## src/rtl/riscv_mem_stage_pkg.sv

```systemverilog
// Shared types and constants for the memory-access stage: load/store size codes,
// handshake FSM states and the register-file widths.
package riscv_mem_stage_pkg;

   localparam int REG_W      = 32;
   localparam int REG_ADDR_W = 5;

   localparam logic [2:0] LS_B  = 3'b000;
   localparam logic [2:0] LS_H  = 3'b001;
   localparam logic [2:0] LS_W  = 3'b010;
   localparam logic [2:0] LS_BU = 3'b100;
   localparam logic [2:0] LS_HU = 3'b101;

   typedef enum logic [1:0] {
      MEM_IDLE = 2'd0,
      MEM_REQ  = 2'd1,
      MEM_WAIT = 2'd2
   } mem_state_e;

   // Collapses funct3 to 0 = byte, 1 = half, 2 = word; unknown codes behave as word.
   function automatic logic [1:0] accessSize(input logic [2:0] funct3);
      case (funct3)
         LS_B, LS_BU: accessSize = 2'd0;
         LS_H, LS_HU: accessSize = 2'd1;
         LS_W:        accessSize = 2'd2;
         default:     accessSize = 2'd2;
      endcase
   endfunction

endpackage

```

## src/rtl/riscv_lsu_align.sv

```systemverilog
// Byte-lane steering for the data bus: store byte enables and replicated write data,
// load lane select with sign/zero extension, and misalignment detection.
module riscv_lsu_align
   import riscv_mem_stage_pkg::*;
(
   input  logic [2:0]       i_funct3,
   input  logic [1:0]       i_lane,
   input  logic [REG_W-1:0] i_storeData,
   input  logic [31:0]      i_rdata,
   output logic [3:0]       o_be,
   output logic [31:0]      o_wdata,
   output logic [REG_W-1:0] o_loadData,
   output logic             o_misaligned
);

   logic [1:0]  w_size;
   logic [31:0] w_shifted;

   assign w_size    = accessSize(i_funct3);
   assign w_shifted = i_rdata >> {i_lane, 3'b000};

   // funct3[2] marks the unsigned load variants, so it suppresses the sign fill.
   always_comb begin
      o_be         = 4'b1111;
      o_wdata      = i_storeData;
      o_loadData   = w_shifted;
      o_misaligned = 1'b0;
      case (w_size)
         2'd0: begin
            o_be       = 4'b0001 << i_lane;
            o_wdata    = {4{i_storeData[7:0]}};
            o_loadData = {{24{~i_funct3[2] & w_shifted[7]}}, w_shifted[7:0]};
         end
         2'd1: begin
            o_be         = 4'b0011 << i_lane;
            o_wdata      = {2{i_storeData[15:0]}};
            o_loadData   = {{16{~i_funct3[2] & w_shifted[15]}}, w_shifted[15:0]};
            o_misaligned = i_lane[0];
         end
         default: begin
            o_misaligned = |i_lane;
         end
      endcase
   end

endmodule

```

## src/rtl/riscv_mem_stage.sv

```systemverilog
// MEM pipeline stage: drives the data-memory request/grant/response handshake,
// stalls upstream while a transaction is outstanding and forwards results to MEM/WB.
module riscv_mem_stage
   import riscv_mem_stage_pkg::*;
#(
   parameter int ADDR_W = 32
) (
   input  logic                  clk,
   input  logic                  rst,
   input  logic                  MemRd_in,
   input  logic                  MemWr_in,
   input  logic                  MemtoReg_in,
   input  logic                  RegWr_in,
   input  logic [2:0]            funct3_in,
   input  logic [REG_W-1:0]      AluP_val_in,
   input  logic [REG_W-1:0]      MemWr_val_in,
   input  logic [REG_ADDR_W-1:0] rd_idx_in,
   output logic                  dmem_req,
   output logic                  dmem_we,
   output logic [3:0]            dmem_be,
   output logic [ADDR_W-1:0]     dmem_addr,
   output logic [31:0]           dmem_wdata,
   input  logic                  dmem_gnt,
   input  logic                  dmem_rvalid,
   input  logic [31:0]           dmem_rdata,
   output logic                  MemtoReg_out,
   output logic                  RegWr_out,
   output logic [REG_W-1:0]      AluP_val_out,
   output logic [REG_W-1:0]      MemRd_val_out,
   output logic [REG_ADDR_W-1:0] rd_idx_out,
   output logic                  stall_req,
   output logic                  misaligned
);

   mem_state_e r_state;
   mem_state_e w_nextState;

   logic             w_memOp;
   logic             w_misaligned;
   logic             w_validOp;
   logic             w_complete;
   logic [REG_W-1:0] w_loadData;

   riscv_lsu_align u_align (
      .i_funct3     (funct3_in),
      .i_lane       (AluP_val_in[1:0]),
      .i_storeData  (MemWr_val_in),
      .i_rdata      (dmem_rdata),
      .o_be         (dmem_be),
      .o_wdata      (dmem_wdata),
      .o_loadData   (w_loadData),
      .o_misaligned (w_misaligned)
   );

   assign w_memOp   = MemRd_in | MemWr_in;
   assign w_validOp = w_memOp & ~w_misaligned;

   always_ff @(posedge clk or posedge rst) begin
      if (rst) begin
         r_state <= MEM_IDLE;
      end else begin
         r_state <= w_nextState;
      end
   end

   // Request fields come straight from the EX/MEM inputs, which stay frozen by stall_req
   // until completion; responses outside WAIT are never consumed.
   always_comb begin
      w_nextState = r_state;
      dmem_req    = 1'b0;
      w_complete  = 1'b0;
      case (r_state)
         MEM_IDLE: begin
            if (w_validOp) begin
               dmem_req    = 1'b1;
               w_nextState = dmem_gnt ? MEM_WAIT : MEM_REQ;
            end
         end
         MEM_REQ: begin
            dmem_req = 1'b1;
            if (dmem_gnt) begin
               w_nextState = MEM_WAIT;
            end
         end
         MEM_WAIT: begin
            if (dmem_rvalid) begin
               w_complete  = 1'b1;
               w_nextState = MEM_IDLE;
            end
         end
         default: begin
            w_nextState = MEM_IDLE;
         end
      endcase
   end

   assign dmem_we       = dmem_req & MemWr_in;
   assign dmem_addr     = {AluP_val_in[ADDR_W-1:2], 2'b00};
   assign stall_req     = w_validOp & ~w_complete;
   assign misaligned    = w_memOp & w_misaligned;
   assign MemtoReg_out  = MemtoReg_in;
   assign RegWr_out     = RegWr_in & ~misaligned;
   assign AluP_val_out  = AluP_val_in;
   assign rd_idx_out    = rd_idx_in;
   assign MemRd_val_out = (w_complete & MemRd_in) ? w_loadData : '0;

endmodule
```

## config.mk

```make
export PLATFORM = asap7
export DESIGN_NAME = riscv_mem_stage
export DESIGN_NICKNAME = d
export VERILOG_FILES = /design/src/rtl/riscv_mem_stage_pkg.sv /design/src/rtl/riscv_lsu_align.sv /design/src/rtl/riscv_mem_stage.sv
export SDC_FILE = /design/constraint.sdc
export NUM_CORES = 1
export LEC_CHECK = 0
export BUFFER_PORTS_ARGS = -buffer_cell BUFx2_ASAP7_75t_R
export CORE_UTILIZATION = 25
export CORNER = BC
export CTS_CLUSTER_SIZE = 8
export DETAILED_ROUTE_END_ITERATION = 7
export PLACE_DENSITY = 0.58
export SLEW_MARGIN = 20
export SYNTH_ARGS = -nofsm -noshare
export SYNTH_HDL_FRONTEND = slang
export SYNTH_SLANG_ARGS = --single-unit
```

## constraint.sdc

```tcl
# times in ps, capacitances in fF
create_clock -name clk -period 780 [get_ports clk]
set_input_delay 234 -clock clk [delete_from_list [all_inputs] [get_ports clk]]
set_output_delay 234 -clock clk [all_outputs]
set_load 2 [all_outputs]
```

## asap7_excerpts/config.mk

```make
# Some lines of asap7/config.mk
# A value set with ?= is a default, which the design's own settings replace.
export DONT_USE_CELLS          = *x1p*_ASAP7* *xp*_ASAP7*
export DONT_USE_CELLS          += SDF* ICG*
export IO_PLACER_H             ?= M4
export IO_PLACER_V             ?= M5
export MIN_ROUTING_LAYER       ?= M2
export MIN_CLK_ROUTING_LAYER   ?= M4
export MAX_ROUTING_LAYER       ?= M7
```

## asap7_excerpts/tech.lef

```lef
# Some lines of asap7/lef/asap7_tech_1x_201209.lef
LAYER M1
  TYPE ROUTING ;
  DIRECTION VERTICAL ;
  PITCH 0.036 ;
  WIDTH 0.018 ;
END M1
LAYER M2
  TYPE ROUTING ;
  DIRECTION HORIZONTAL ;
  WIDTH 0.018 ;
  PITCH 0.045 0.036 ;
END M2
LAYER M3
  TYPE ROUTING ;
  DIRECTION VERTICAL ;
  PITCH 0.036 ;
  WIDTH 0.018 ;
END M3
LAYER M4
  TYPE ROUTING ;
  DIRECTION HORIZONTAL ;
  PITCH 0.048 ;
  WIDTH 0.024 ;
END M4
LAYER M5
  TYPE ROUTING ;
  DIRECTION VERTICAL ;
  PITCH 0.048 ;
  WIDTH 0.024 ;
END M5
LAYER M6
  TYPE ROUTING ;
  DIRECTION HORIZONTAL ;
  PITCH 0.064 ;
  WIDTH 0.032 ;
END M6
LAYER M7
  TYPE ROUTING ;
  DIRECTION VERTICAL ;
  PITCH 0.064 ;
  WIDTH 0.032 ;
  TYPE ROUTING ;
  DIRECTION VERTICAL ;
END M7
# Some lines of asap7/lef/asap7sc7p5t_28_R_1x_220121a.lef
SITE asap7sc7p5t
  CLASS CORE ;
  SIZE 0.054 BY 0.270 ;
END asap7sc7p5t
```

## asap7_excerpts/setRC.tcl

```tcl
# Some lines of asap7/setRC.tcl
# Resistance in kohm and capacitance in fF, per um of wire. Final timing uses extracted values instead.
set_layer_rc -layer M2 -resistance 4.62311E-02 -capacitance 1.84542E-01
set_layer_rc -layer M3 -resistance 3.63251E-02 -capacitance 1.53955E-01
set_layer_rc -layer M4 -resistance 2.03083E-02 -capacitance 1.89434E-01
set_layer_rc -layer M5 -resistance 1.93005E-02 -capacitance 1.71593E-01
set_layer_rc -layer M6 -resistance 1.18619E-02 -capacitance 1.76146E-01
set_layer_rc -layer M7 -resistance 1.25311E-02 -capacitance 1.47030E-01
set_wire_rc -signal -resistance 3.23151E-02 -capacitance 1.73323E-01
set_wire_rc -clock -resistance 5.13971E-02 -capacitance 1.44549E-01
```

## asap7_excerpts/cells.lib

```liberty
/* Excerpt of the cell library that the flow read, with its values unchanged. It holds, for a
   selection of cell families, the type with the most instances after synthesis of run 1. Some cells
   of the worst setup path after layout of run 1 are included. Some of that path's arcs have their
   delay table, with only the index points near the path's slews and loads. All files have the units
   and conditions of the first. Everything else is left out. */
/* asap7/lib/NLDM/asap7sc7p5t_AO_RVT_FF_nldm_211120.lib.gz */
library (asap7sc7p5t_AO_RVT_FF_nldm_211120) {
  delay_model : table_lookup;
  capacitive_load_unit (1,ff);
  leakage_power_unit : "1pW";
  time_unit : "1ps";
  voltage_unit : "1V";
  input_threshold_pct_fall : 50;
  input_threshold_pct_rise : 50;
  nom_temperature : 0;
  nom_voltage : 0.77;
  output_threshold_pct_fall : 50;
  output_threshold_pct_rise : 50;
  slew_lower_threshold_pct_fall : 10;
  slew_lower_threshold_pct_rise : 10;
  slew_upper_threshold_pct_fall : 90;
  slew_upper_threshold_pct_rise : 90;
  operating_conditions (PVT_0P77V_0C) {
    process : 1;
    temperature : 0;
    voltage : 0.77;
  }
  lu_table_template (delay_template_7x7_x1) {
    variable_1 : input_net_transition;
    variable_2 : total_output_net_capacitance;
  }
  cell (AO211x2_ASAP7_75t_R) {
    area : 0.23328;
    pin (Y) {
      direction : output;
      function : "(A1 * A2) + (B) + (C)";
      timing () {
        related_pin : "A1";
        timing_sense : positive_unate;
        timing_type : combinational;
        cell_rise (delay_template_7x7_x1) {
          index_1 ("40, 80");
          index_2 ("1.44, 2.88");
          values ( \
            "30.0757, 32.8025", \
            "37.5559, 40.2999" \
          );
        }
      }
    }
    pin (A1) {
      direction : input;
      capacitance : 0.99904;
      rise_capacitance : 0.983469;
      fall_capacitance : 0.99904;
    }
    pin (A2) {
      direction : input;
      capacitance : 0.946684;
      rise_capacitance : 0.937693;
      fall_capacitance : 0.946684;
    }
    pin (B) {
      direction : input;
      capacitance : 0.903784;
      rise_capacitance : 0.888468;
      fall_capacitance : 0.903784;
    }
    pin (C) {
      direction : input;
      capacitance : 0.944065;
      rise_capacitance : 0.944065;
      fall_capacitance : 0.942056;
    }
  }
  cell (AO21x1_ASAP7_75t_R) {
    area : 0.08748;
    leakage_power () {
      value : 82.0151;
    }
    pin (Y) {
      direction : output;
      function : "(A1 * A2) + (B)";
    }
    pin (A1) {
      direction : input;
      capacitance : 0.620008;
      rise_capacitance : 0.620008;
      fall_capacitance : 0.611597;
    }
    pin (A2) {
      direction : input;
      capacitance : 0.634173;
      rise_capacitance : 0.634173;
      fall_capacitance : 0.634001;
    }
    pin (B) {
      direction : input;
      capacitance : 0.634463;
      rise_capacitance : 0.626818;
      fall_capacitance : 0.634463;
    }
  }
}
/* asap7/lib/NLDM/asap7sc7p5t_INVBUF_RVT_FF_nldm_220122.lib.gz */
library (asap7sc7p5t_INVBUF_RVT_FF_nldm_211120) {
  lu_table_template (delay_template_7x7_x1) {
    variable_1 : input_net_transition;
    variable_2 : total_output_net_capacitance;
  }
  cell (BUFx2_ASAP7_75t_R) {
    area : 0.0729;
    leakage_power () {
      value : 86.9786;
    }
    pin (Y) {
      direction : output;
      function : "A";
      timing () {
        related_pin : "A";
        timing_sense : positive_unate;
        timing_type : combinational;
        cell_fall (delay_template_7x7_x1) {
          index_1 ("5, 10");
          index_2 ("5.76, 11.52, 23.04");
          values ( \
            "19.421, 26.363, 39.8217", \
            "21.0313, 27.9712, 41.4448" \
          );
        }
      }
    }
    pin (A) {
      direction : input;
      capacitance : 0.577042;
      rise_capacitance : 0.577042;
      fall_capacitance : 0.576706;
    }
  }
  cell (INVx2_ASAP7_75t_R) {
    area : 0.05832;
    pin (Y) {
      direction : output;
      function : "!A";
      timing () {
        related_pin : "A";
        timing_sense : negative_unate;
        timing_type : combinational;
        cell_rise (delay_template_7x7_x1) {
          index_1 ("40, 80, 160");
          index_2 ("11.52, 23.04");
          values ( \
            "30.3434, 45.7047", \
            "40.8575, 59.4439", \
            "55.3843, 80.322" \
          );
        }
      }
    }
    pin (A) {
      direction : input;
      capacitance : 1.32045;
      rise_capacitance : 1.31949;
      fall_capacitance : 1.32045;
    }
  }
}
/* asap7/lib/NLDM/asap7sc7p5t_OA_RVT_FF_nldm_211120.lib.gz */
library (asap7sc7p5t_OA_RVT_FF_nldm_211120) {
  lu_table_template (delay_template_7x7_x1) {
    variable_1 : input_net_transition;
    variable_2 : total_output_net_capacitance;
  }
  cell (OA31x2_ASAP7_75t_R) {
    area : 0.2187;
    leakage_power () {
      value : 137.086;
    }
    pin (Y) {
      direction : output;
      function : "(A1 * B1) + (A2 * B1) + (A3 * B1)";
      timing () {
        related_pin : "A1";
        timing_sense : positive_unate;
        timing_type : combinational;
        cell_rise (delay_template_7x7_x1) {
          index_1 ("40, 80, 160");
          index_2 ("1.44, 2.88");
          values ( \
            "30.8592, 33.5804", \
            "38.2093, 41.0814", \
            "48.9583, 52.0288" \
          );
        }
      }
    }
    pin (A1) {
      direction : input;
      capacitance : 0.976859;
      rise_capacitance : 0.958731;
      fall_capacitance : 0.976859;
    }
    pin (A2) {
      direction : input;
      capacitance : 0.981166;
      rise_capacitance : 0.965254;
      fall_capacitance : 0.981166;
    }
    pin (A3) {
      direction : input;
      capacitance : 1.15869;
      rise_capacitance : 1.15869;
      fall_capacitance : 1.1571;
    }
    pin (B1) {
      direction : input;
      capacitance : 0.556164;
      rise_capacitance : 0.556164;
      fall_capacitance : 0.54864;
    }
  }
}
/* asap7/lib/NLDM/asap7sc7p5t_SIMPLE_RVT_FF_nldm_211120.lib.gz */
library (asap7sc7p5t_SIMPLE_RVT_FF_nldm_250407) {
  lu_table_template (delay_template_7x7) {
    variable_1 : input_net_transition;
    variable_2 : total_output_net_capacitance;
  }
  cell (AND2x2_ASAP7_75t_R) {
    area : 0.08748;
    cell_leakage_power : 91.3895;
    leakage_power () {
      value : 91.3895;
    }
    pin (Y) {
      direction : output;
      function : "(A * B)";
    }
    pin (A) {
      direction : input;
      capacitance : 0.565527;
      rise_capacitance : 0.565527;
      fall_capacitance : 0.554236;
    }
    pin (B) {
      direction : input;
      capacitance : 0.577011;
      rise_capacitance : 0.576139;
      fall_capacitance : 0.577011;
    }
  }
  cell (AND4x1_ASAP7_75t_R) {
    area : 0.10206;
    pin (Y) {
      direction : output;
      function : "(A * B * C * D)";
      timing () {
        related_pin : "C";
        timing_sense : positive_unate;
        timing_type : combinational;
        cell_rise (delay_template_7x7) {
          index_1 ("5, 10, 20");
          index_2 ("11.52, 23.04");
          values ( \
            "52.886, 83.1932", \
            "53.6316, 83.9564", \
            "55.0666, 85.3881" \
          );
        }
      }
    }
    pin (A) {
      direction : input;
      capacitance : 0.65759;
      rise_capacitance : 0.656388;
      fall_capacitance : 0.65759;
    }
    pin (B) {
      direction : input;
      capacitance : 0.613859;
      rise_capacitance : 0.613859;
      fall_capacitance : 0.603316;
    }
    pin (C) {
      direction : input;
      capacitance : 0.612111;
      rise_capacitance : 0.612111;
      fall_capacitance : 0.600632;
    }
    pin (D) {
      direction : input;
      capacitance : 0.630056;
      rise_capacitance : 0.630056;
      fall_capacitance : 0.617848;
    }
  }
}
```

# [After elaboration in Yosys (flattened, before gate mapping)]
# Cells that the tools add are included.
# Widths: inputs -> output; s select.
[word_totals] regBits=2 input_bits=112 wordCells=48
[classes] eq_ne=9 shifts=3 muxes=15 bitwise_logic=13 reduce_logical=7
[op_table] operator="$pmux 32 s2" n=2
[op_table] operator="$mux 32" n=1
[op_table] operator="$shr 32x5->32" n=1
[op_table] operator="$and 1x1->1" n=8
[op_table] operator="$mux 2" n=4
[op_table] operator="$pmux 4 s2" n=1
[op_table] operator="$eq 3x3->1 const B" n=2
[op_table] operator="$ne 2x2->1 const B" n=3
[op_table] operator="$pmux 2 s3" n=1
[op_table] operator="$reduce_or 2->1" n=3
[op_table] operator="$eq 2x1->1 const B" n=2
[op_table] operator="$logic_not 2->1" n=2
[op_table] operator="$not 1->1" n=4
[op_table] operator="$pmux 1 s2" n=2
[op_table] operator="$pmux 2 s2" n=1
[op_table] operator="$shl 1x2->4 const A" n=1
[op_table] operator="$shl 2x2->4 const A" n=1
[op_table] operator="$eq 3x1->1 const B" n=1
[op_table] operator="$logic_not 3->1" n=1
[op_table] operator="$mux 1" n=3
[op_table] operator="$reduce_and 3->1" n=1
[op_table] operator="$eq 2x2->1 const B" n=1
[op_table] operator="$or 1x1->1" n=1

# [Logic depth before layout (Yosys ltp)]
# Gate-level depths: netlist of run 1.
[logic_depth] word_depth=10 mapped_depth=7 ltp_nobuf=4

# [Modules after synthesis]
# From an unflattened synthesis of run 1, not the netlist that was laid out.
[unflattened] hier_cells=342 area_unflattened_um2=31.157
[by_module_without_submodules] mod="riscv_lsu_align" instances=1 cells_each=217 area_per_inst_um2=20.004 seq_area_each_um2=0.000
[by_module_without_submodules] mod="riscv_mem_stage" instances=1 cells_each=125 area_per_inst_um2=11.154 seq_area_each_um2=0.758

# [Least setup slack after synthesis of run 1]
# No wires, ideal clock.
[synth_path] path_type="input port to output port" startpoint="input port AluP_val_in[1]" endpoint="output port MemRd_val_out[22]" t_arrival_ps=358.6 slack_ps=187.4 stages=7 path_buffers=3 cell_sequence="BUFx6f AND2x4 AO211x2 AND4x1 BUFx6f BUFx12f OA31x2"
[synth_via] elab_chain_cells=4 elab_cells_between_ends=5 classes_between="shift (1); mux (2); bitwise (2)"
[synth_rtl] item="from (decl)" line="riscv_mem_stage.sv:15" source="input logic [REG_W-1:0] AluP_val_in,"
[synth_rtl] item="$shr 32x5->32 (*)" line="riscv_lsu_align.sv:20" source="assign w_shifted = i_rdata >> {i_lane, 3'b000};"
[synth_rtl] item="$and 1x1->1, on equally long branches" line="riscv_lsu_align.sv:37, riscv_lsu_align.sv:32"
[synth_rtl] item="$pmux 32 s2 (*)" line="riscv_lsu_align.sv:28" source="case (w_size)"
[synth_rtl] item="$mux 32 (*)" line="riscv_mem_stage.sv:105" source="assign MemRd_val_out = (w_complete & MemRd_in) ? w_loadData : '0;"
[synth_rtl] item="to (decl)" line="riscv_mem_stage.sv:29" source="output logic [REG_W-1:0] MemRd_val_out,"
# Every way passes the cells marked *; elsewhere a longest branch is shown, timed or not.

# [Worst setup path in the final report of run 1]
[layout_path] startpoint="input port AluP_val_in[1]" endpoint="output port MemRd_val_out[16]"
# Same word-level chain as after synthesis.

# [Cells and area after synthesis of run 1, for the excerpt's cell types]
[synth_cells_by_type] cell="BUFx2" n=94 area_um2=6.853
[synth_cells_by_type] cell="AND2x2" n=76 area_um2=6.648
[synth_cells_by_type] cell="AO21x1" n=62 area_um2=5.424
[synth_cells_by_type] cell="OA31x2" n=16 area_um2=3.499
[synth_cells_by_type] cell="AO211x2" n=2 area_um2=0.467
[synth_cells_by_type] cell="AND4x1" n=1 area_um2=0.102
[synth_cells_by_type] cell="INVx2" n=1 area_um2=0.058
[synth_cells_by_type] cell="other types (18)" n=68 area_um2=7.377
[synth_cells_by_type] cell="total" n=320 area_um2=30.428

# [Worst setup path after layout of run 1, arc by arc]
# Extracted parasitics: loads include the wires, and delays are computed at the effective capacitance, not at the whole load.
[layout_launch] path_type="input port to output port" port_arrival_ps=234.0
[layout_path_arcs] cell="BUFx2" arc="A to Y" edge_in_out="fall to fall" wire_delay_in_ps=0.0 in_slew_ps=0.1 load_fF=17.59 cell_delay_ps=27.7 out_arrival_ps=261.8
[layout_path_arcs] cell="INVx2" arc="A to Y" edge_in_out="fall to rise" wire_delay_in_ps=5.0 in_slew_ps=54.1 load_fF=16.89 cell_delay_ps=40.7 out_arrival_ps=307.5
[layout_path_arcs] cell="AO211x2" arc="A1 to Y" edge_in_out="rise to rise" wire_delay_in_ps=1.3 in_slew_ps=62.7 load_fF=2.61 cell_delay_ps=36.5 out_arrival_ps=345.3
[layout_path_arcs] cell="AND4x1" arc="C to Y" edge_in_out="rise to rise" wire_delay_in_ps=0.1 in_slew_ps=13.8 load_fF=18.70 cell_delay_ps=70.6 out_arrival_ps=416.0
[layout_path_arcs] cell="OA31x2" arc="A1 to Y" edge_in_out="rise to rise" wire_delay_in_ps=5.4 in_slew_ps=123.7 load_fF=0.73 cell_delay_ps=42.6 out_arrival_ps=464.0
[layout_path_arcs] cell="BUFx2" arc="A to Y" edge_in_out="rise to rise" wire_delay_in_ps=0.1 in_slew_ps=9.9 load_fF=2.14 cell_delay_ps=15.4 out_arrival_ps=479.4
[layout_path_end] t_arrival_ps=479.6 t_required_ps=546.0 slack_ps=66.4

==> results of run 1 <==
## placed cells by master, fill, tap and decap left out, types with 3 or more instances in the layout
cell type,count
NOR2x1,4
OR2x2,10
OA211x2,10
AND2x2,76
BUFx4,3
INVx1,9
AND3x1,11
BUFx2,150
AO21x1,62
OA31x2,16
AO221x1,7
## metal layers
metal	vias up	track usage
M6	0	0.00602
M5	26	0.0234
M1	1117	-
M2	1387	0.136
M7	-	0
M3	269	0.113
M4	144	0.0348
## layout make-up
| cell class | instances | area [sq um] |
|---|---|---|
| tap | 80 | 2.33 |
| multi-input combinational | 206 | 21.4 |
| clock buffer | 3 | 0.306 |
| sequential | 2 | 0.758 |
| timing repair buffer | 152 | 11.1 |
| tie | 4 | 0.175 |
| fill | 608 | 81.9 |
| inverter | 10 | 0.452 |
## logic make-up after synthesis
kind of cell | count (synthesis) | synth area share
buffers and inverters | 110 | 0.269
AND/OR/NAND/NOR | 105 | 0.304
AO/OA/AOI/OAI | 101 | 0.399
flip-flops | 2 | 0.0249
other | 2 | 0.00287
## critical path: cells and delay by family
| kind | cells | cell delay (ps) |
|---|---|---|
| simple gates | 1 | 71 |
| buf+inv | 3 | 84 |
| compound gates | 2 | 79 |
## path summary, 6_finish.rpt
check                          startpoint  depth (start not counted)                 to  slack (ps)
min in group asynchronous             rst                          2         r_state[1]         200
max in group asynchronous             rst                          2         r_state[0]         570
setup / recovery           AluP_val_in[1]                          6  MemRd_val_out[16]          66
hold reg to reg                r_state[0]                          1         r_state[1]          52
setup reg to reg               r_state[1]                          3         r_state[1]         679
hold / removal                 r_state[0]                          1         r_state[1]          52
## metrics by stage
step           hold WS (ps)  std cells  instance area, sq um
6_report               52.3        457                  36.5
5_1_grt                54.0        457                  36.5
2_1_floorplan          50.3        322                  30.5
4_1_cts                52.4        457                  36.5
3_5_place_dp           52.8        454                  36.2
3_3_place_gp           51.8        454                  36.2
## cells in the mapped netlist, types with 2 or more instances
library cell / number
BUFx3: 2
AND3x1: 11
INVx1: 9
OA31x2: 16
NAND2x1: 2
AO21x1: 62
NOR2x1: 4
DFFASRHQNx1: 2
AND2x2: 76
BUFx6f: 3
OA211x2: 10
BUFx2: 94
OR2x2: 10
AO211x2: 2
AO221x1: 7
## power groups by stage
stage / Sequential [W] / Combinational [W] / Clock [W]
2_1_floorplan: 0.00000408 / 0.0000508 / 0
3_3_place_gp: 0.00000411 / 0.0000595 / 0
3_5_place_dp: 0.00000412 / 0.0000597 / 0
4_1_cts: 0.00000409 / 0.0000599 / 0.0000113
5_1_grt: 0.00000411 / 0.0000622 / 0.0000118
6_report: 0.00000408 / 0.0000594 / 0.0000113
==> results.cfg, run 1 <==
[status]
outcome = completed

[power_and_ir_drop]
p_comb_frac = 0.795
total_leakage_power_nw = 23.9
switching_share = 0.404
intPower_w = 0.0000445
switching_power_w = 0.0000301
p_clk_frac = 0.151
power.density_nw_per_um2 = 2040
p_total_w = 0.0000747
pwr-share-seq = 0.055
ir_worst_vdd_mv = 0.367

[sta]
tns_ps = 0
slew_violations = 0
worst_slack_ps = 66.4
max_clock_freq_mhz = 1400
setup_viol = 0
hold_violations = 0
grt_setup_unrepaired = no
clock_skew_ps = 0.357
max_slew_margin = 0.613
finalCritPeriodShare = 0.915
fin_crit_ps = 714
worstMarginPinSlew_ps = 124

[cts]
cts_buffer_depth = 2
cts_resized = 0
clock-root-buffer = BUFx4
numCtsBuffers = 3
htreeDepth = 1
cts_tree = done
postCtsSetupRepairBufs = 0
clock_latency_ps = 32
cts.clk_slew.worst_paths_ps = 7
cts_sinks = 2
postCtsHoldBufs = 0

[finish]
largest_register_ffs = 2
layout-drive-gt1-share = 0.724
reg_top3 = r_state x2
top_register = r_state
num-nets-final = 491
area_growth_pct = 20.1
fin_util = 0.309
antenna_cells = 0

[yosys]
synth.distinct_cells = 25
yosysWarnings = 1
synthCells = 320
ys_seq_elements = 2
async_reset_ff_frac = 1.00
synthTopCellsByArea = BUFx2 23%, AND2x2 22%, AO21x1 18%
yosysTopAreaCellShare = 0.225
yosys.area.top_type = BUFx2
syn_avg_cell_area_sq_um = 0.0951
synth-main-ff-cell = DFFASRHQNx1
syn-cell-area_sq_um = 30.4
synth_seq_area_share = 0.0249

[worst_setup_path]
crit_path_frequent_cell = BUFx2
cp-end-kind = primary output
worstPathMaxFanout = 22
cp-start-kind = input pin
path_cells = BUFx2, INVx2, AO211x2, AND4x1, OA31x2, BUFx2
worstPathArrival_ps = 480
cpPeakStageDelay_ps = 71
critPathRequiredTime_ps = 546
worst_path_max_delay_cell = AND4x1
crit_type = in -> out

[global_route]
grt_pass1_vias = 2868
grt_pass1_wl_um = 1390
grt_overflow = 0
track_usage = 0.0629
grt_max_degree = 33

[drt]
wl_m2_um = 322
detail_route.wl_per_cell_um = 2.06
route.detailed.drc = 0
detail_route.vias_per_cell = 6.44
vias = 2943
dr_wl_m3_um = 384
ant_nets = 0
top_layer = M6
wl_m4_um = 146
drtPass1Iterations = 4
drt_iter0_markers = 59
routed_wl_um = 943

[place]
port_buffers = 150
gp_congestion = 0.547
dp_slack_ps = 68.0
place_hpwl_um = 787

[die]
die_h_um = 13.0
rows = 40
coreArea_sq_um = 118
die_x_um = 13.0
io-pin-count = 255
dieArea_sq_um = 170
start_util = 0.257

[flow_run]
drv_cap = 0

[min_path]
hold_class = reg -> reg
Note: power is estimated with default switching activity, not from simulation.
==> inputs of run 2 (changes only) <==
Settings changed: ABC_AREA set to 1.
Clock period 780 ps to 720 ps, I/O delays scaled along.
==> results.cfg, run 2 <==
[min_path]
hold_class = reg -> reg
whs_path_depth = 2

[cts]
htreeDepth = 1
cts_buffer_depth = 2
postCtsHoldBufs = 0
numCtsBuffers = 3
clock-root-buffer = BUFx4
cts_sinks = 2
cts_tree = done
postCtsSetupRepairBufs = 0
cts.clk_slew.worst_paths_ps = 7
cts_resized = 0
clock_latency_ps = 32

[yosys]
synthTopCellsByArea = BUFx2 22%, AOI21x1 16%, OAI21x1 8.5%
syn_avg_cell_area_sq_um = 0.0947
yosysWarnings = 1
async_reset_ff_frac = 1.00
ys_seq_elements = 2
synth-main-ff-cell = DFFASRHQNx1
yosys.area.top_type = BUFx2
synthMostInstantiatedCell = BUFx2
synthCells = 319
synth_common_cells = 92 x BUFx2, 41 x AOI21x1, 26 x AND2x2
synth.distinct_cells = 28
yosysTopAreaCellShare = 0.222
synth_seq_area_share = 0.0251
syn-cell-area_sq_um = 30.2

[sta]
tns_ps = 0
clock_skew_ps = 0.462
fin_crit_ps = 624
slew_violations = 0
max_slew_margin = 0.654
finalCritPeriodShare = 0.867
setup_viol = 0
hold_violations = 0
worstMarginPinSlew_ps = 111
worst_slack_ps = 95.9
grt_setup_unrepaired = no
max_clock_freq_mhz = 1600

[die]
start_util = 0.255
die_h_um = 13.0
die_x_um = 13.0
dieArea_sq_um = 169
io-pin-count = 255
coreArea_sq_um = 118
rows = 40

[drt]
routed_wl_um = 912
wl_m4_um = 145
drt_iter0_markers = 49
ant_nets = 0
detail_route.wl_per_cell_um = 1.99
route.detailed.drc = 0
vias = 2910
wl_m2_um = 310
drtPass1Iterations = 4
dr_wl_m3_um = 371
detail_route.vias_per_cell = 6.35

[finish]
num-nets-final = 492
top_register = r_state
reg_top3 = r_state x2
largest_register_ffs = 2
final_common_cell = BUFx2
antenna_cells = 0
layout-drive-gt1-share = 0.524
area_growth_pct = 20.1
final_cell_mix = 150 x BUFx2, 41 x AOI21x1, 26 x AND2x2

[power_and_ir_drop]
ir_worst_vdd_mv = 0.596
power.density_nw_per_um2 = 2270
total_leakage_power_nw = 19.8

[worst_setup_path]
crit_family = buffers and inverters
cp_num_cells = 9
worst_path_max_delay_cell = NOR2x2
worstPathArrival_ps = 408
cpPeakStageDelay_ps = 32
cp-end-kind = primary output
critPathRequiredTime_ps = 504
cp-start-kind = input pin
path_buf_inv = 4
crit_type = in -> out
path_cells = BUFx2, INVx3, NAND2x2, INVx3, NAND2x1, AOI21x1, NOR2x2, AOI21x1, BUFx2
worstPathMaxFanout = 23
reg2reg_depth = 4

[global_route]
grt_overflow = 0
grt_max_degree = 37
track_usage = 0.0622
use_m2 = 0.128
grt_pass1_vias = 2859
top_usage_layer = M2
use_m3 = 0.113
grt_pass1_wl_um = 1370
use_m4 = 0.0323

[flow_run]
drv_cap = 0

[place]
gp_congestion = 0.545
dp_slack_ps = 94.2
port_buffers = 150
place_hpwl_um = 756

[status]
outcome = completed
[run 2: cell types whose count changed after synthesis, moves of 5 or more]
cell	before	now
AND2x2	76	26
OR2x2	10	0
NAND3x1	0	7
NAND2x1	2	13
AO21x1	62	22
OR3x1	0	9
AOI21x1	1	41
OAI21x1	0	22
NOR2x1	4	9
OA31x2	16	0
AOI211x1	0	7
INVx1	9	25
[run 2: worst min-delay path, stage by stage, from the launching register on]
cell	delay, ps
DFFASRHQNx1	46
OR3x1	19
OAI21x1	6
[run 2: worst paths after layout]
check                             start                 to  slack (ps)
setup reg to reg             r_state[0]         r_state[0]         614
hold reg to reg              r_state[1]         r_state[1]          60
setup / recovery           funct3_in[1]  MemRd_val_out[19]          96
hold / removal               r_state[1]         r_state[1]          60
min in group asynchronous           rst         r_state[0]         182
max in group asynchronous           rst         r_state[1]         528
[run 2: kinds of logic after synthesis]
kind of cell,Yosys count,synth area share
DFF,2,0.0251
and+or+nand+nor,77,0.247
other,2,0.00289
AOI/OAI and AO/OA,108,0.416
buffers and inverters,130,0.309
[run 2: layout make-up]
type / count / area, sq um
clock buffer: 3 / 0.306
sequential: 2 / 0.758
multi-input combinational: 185 / 20.0
inverter: 31 / 1.50
fill: 623 / 82.1
tap: 80 / 2.33
timing repair buffer: 153 / 11.2
tie: 4 / 0.175
[run 2: power breakdown]
| part | switching, W | internal [W] | leakage, nW | total (W) |
|---|---|---|---|---|
| clock network | 0.00000243 | 0.00000983 | 0.228 | 0.0000123 |
| logic | 0.0000361 | 0.0000289 | 19.3 | 0.0000650 |
| registers | 0.000000857 | 0.00000410 | 0.218 | 0.00000496 |
| total | 0.0000394 | 0.0000428 | 19.8 | 0.0000823 |
[run 2: per-layer routing]
metal / vias to the layer above / share of wire
M7: - / 0
M6: 0 / 0.0033
M5: 32 / 0.088
M4: 130 / 0.16
M3: 243 / 0.41
M2: 1400 / 0.34
M1: 1105 / -
[run 2: through the flow]
step / hold slack [ps] / util / instances / instance area (sq um) / total power (W)
finish: 60.0 / 0.307 / 458 / 36.3 / 0.0000823
floorplan: 56.1 / - / 321 / 30.3 / 0.0000611
global placement: 58.7 / 0.304 / 455 / 36.0 / 0.0000702
detailed placement: 59.7 / 0.304 / 455 / 36.0 / 0.0000705
global route: 62.0 / 0.307 / 458 / 36.3 / 0.0000859
CTS: 60.1 / 0.307 / 458 / 36.3 / 0.0000829
==> inputs of run 3 (changes only) <==
Settings changed: CORE_MARGIN set to 2, PLACE_DENSITY 0.58 to 0.54, SYNTH_HIERARCHICAL set to 1, SYNTH_MINIMUM_KEEP_SIZE set to 0.
==> results.cfg, run 3 <==
[sta]
finalCritPeriodShare = 0.945
clock_skew_ps = 0.310
setup_viol = 0
grt_setup_unrepaired = no
slew_violations = 0
tns_ps = 0
fin_crit_ps = 680
worstMarginPinSlew_ps = 146
max_clock_freq_mhz = 1470
max_slew_margin = 0.543
hold_violations = 0

[cts]
cts_sinks = 2
postCtsSetupRepairBufs = 0
cts.clk_slew.worst_paths_ps = 7
cts_buffer_depth = 2
postCtsHoldBufs = 0
clock-root-buffer = BUFx4
cts_resized = 0
numCtsBuffers = 3
cts_tree = done
clock_latency_ps = 32
htreeDepth = 1

[drt]
routed_wl_um = 1230
route.detailed.drc = 0
vias = 3286
ant_nets = 0
drtPass1Iterations = 4
detail_route.vias_per_cell = 6.47
drt_iter0_markers = 39
detail_route.wl_per_cell_um = 2.43

[yosys]
synthMostInstantiatedCell = BUFx2
yosys.area.top_type = BUFx2
synth.distinct_cells = 28
synth_seq_area_share = 0.0198
synthTopCellsByArea = BUFx2 18%, AND3x4 16%, NAND3x1 8.0%
syn-cell-area_sq_um = 38.3
synth-main-ff-cell = DFFASRHQNx1
ys_seq_elements = 2
yosysTopAreaCellShare = 0.177
yosysWarnings = 33
async_reset_ff_frac = 1.00
syn_avg_cell_area_sq_um = 0.106
synth_common_cells = 93 x BUFx2, 30 x AND2x2, 30 x AND3x4
synthCells = 360

[min_path]
whs_path_depth = 2
hold_start = r_state[0]
worstHoldEndpoint = r_state[0]
hold_class = reg -> reg

[worst_setup_path]
crit_path_frequent_cell = BUFx2
worstPathArrival_ps = 464
reg2reg_depth = 4
cp-start-kind = input pin
critPathRequiredTime_ps = 504
worst_path_max_delay_cell = INVx1
rrSetupSlack_ps = 590
crit_family = buffers and inverters
path_buf_inv = 4
worstReg2RegStart = r_state[0]
rr_endpoint = r_state[0]
cp-end-kind = primary output
crit_type = in -> out
cpPeakStageDelay_ps = 46
worstPathMaxFanout = 22
path_cells = BUFx2, INVx1, NAND2x1, NOR2x1, OAI21x1, BUFx3, NAND3x1, AND3x4, BUFx2

[die]
die_h_um = 16.4
dieArea_sq_um = 268
start_util = 0.256
coreArea_sq_um = 150
rows = 45
die_x_um = 16.4
io-pin-count = 255

[finish]
antenna_cells = 0
layout-drive-gt1-share = 0.591
reg_top3 = r_state x2
largest_register_ffs = 2
final_cell_mix = 150 x BUFx2, 30 x AND2x2, 30 x AND3x4
final_common_cell = BUFx2
area_growth_pct = 15.7
num-nets-final = 532
fin_util = 0.296
top_register = r_state

[global_route]
track_usage = 0.0525
grt_max_degree = 35
grt_pass1_wl_um = 1790
grt_pass1_vias = 3323
grt_overflow = 0

[power_and_ir_drop]
total_leakage_power_nw = 26.4
power.density_nw_per_um2 = 2940
ir_worst_vdd_mv = 0.739

[flow_run]
drv_cap = 0

[place]
port_buffers = 150
gp_congestion = 0.536
place_hpwl_um = 1030

[status]
outcome = completed
[run 3: cell types whose count changed after synthesis, moves of 12 or more]
cell / before / now
NAND2x1: 13 / 26
NAND3x1: 7 / 19
NOR2x1: 9 / 21
AND3x4: 0 / 30
AOI21x1: 41 / 6
OA21x2: 1 / 20
[run 3: cell type report]
type / instances / area [sq um]
Tap cell: 90 / 2.62
Sequential cell: 2 / 0.758
Multi-Input combinational cell: 227 / 27.7
Tie cell: 4 / 0.175
Timing Repair Buffer: 157 / 11.5
Fill cell: 746 / 105
Inverter: 25 / 1.17
Clock buffer: 3 / 0.306
[run 3: worst max-delay path by stage]
stage | depth (start not counted) | slack [ps] | to | startpoint
6_report | 9 | 40 | MemRd_val_out[25] | funct3_in[1]
2_1_floorplan | 9 | 140 | dmem_we | AluP_val_in[1]
5_1_grt | 9 | 29 | MemRd_val_out[24] | funct3_in[1]
3_5_place_dp | 9 | 42 | MemRd_val_out[25] | funct3_in[1]
3_3_place_gp | 9 | 50 | MemRd_val_out[26] | funct3_in[1]
4_1_cts | 9 | 41 | MemRd_val_out[25] | funct3_in[1]
[run 3: per-layer routing]
layer / vias to the layer above / GRT usage / wire length, um
M1: 1242 / - / -
M2: 1607 / 0.102 / 427
M3: 217 / 0.101 / 518
M4: 194 / 0.0184 / 107
M5: 26 / 0.0345 / 170
M6: 0 / 0.00372 / 7
M7: - / 0 / 0
[run 3: logic make-up after synthesis]
| logic type | after synthesis | share of synthesized area |
|---|---|---|
| AND/OR/NAND/NOR | 136 | 0.445 |
| buffers and inverters | 129 | 0.254 |
| AO/OA/AOI/OAI | 91 | 0.279 |
| flip-flops | 2 | 0.0198 |
| other | 2 | 0.00228 |
[run 3: through the flow]
stage	setup slack (ps)	std cells	area [sq um]	power, W	hold slack, ps
2_1_floorplan	140	362	38.4	0.000111	63.5
3_3_place_gp	49.7	505	44.0	0.000118	67.3
3_5_place_dp	41.7	505	44.0	0.000119	68.8
4_1_cts	41.5	508	44.3	0.000132	70.1
5_1_grt	29.1	508	44.3	0.000136	72.1
6_report	39.6	508	44.3	0.000130	69.3
[run 3: power breakdown]
group          switching, W  leakage, nW  internal [W]
Clock            0.00000258        0.228    0.00000983
Sequential       0.00000462        0.226    0.00000727
Combinational     0.0000573         26.0     0.0000486
[run 3: worst reg2reg max path: cells and delay by family, from the launching register on]
family          cells  stage delay [ps]
flops               1               56
buf+inv             2               31
compound gates      1               16
simple gates        1               14
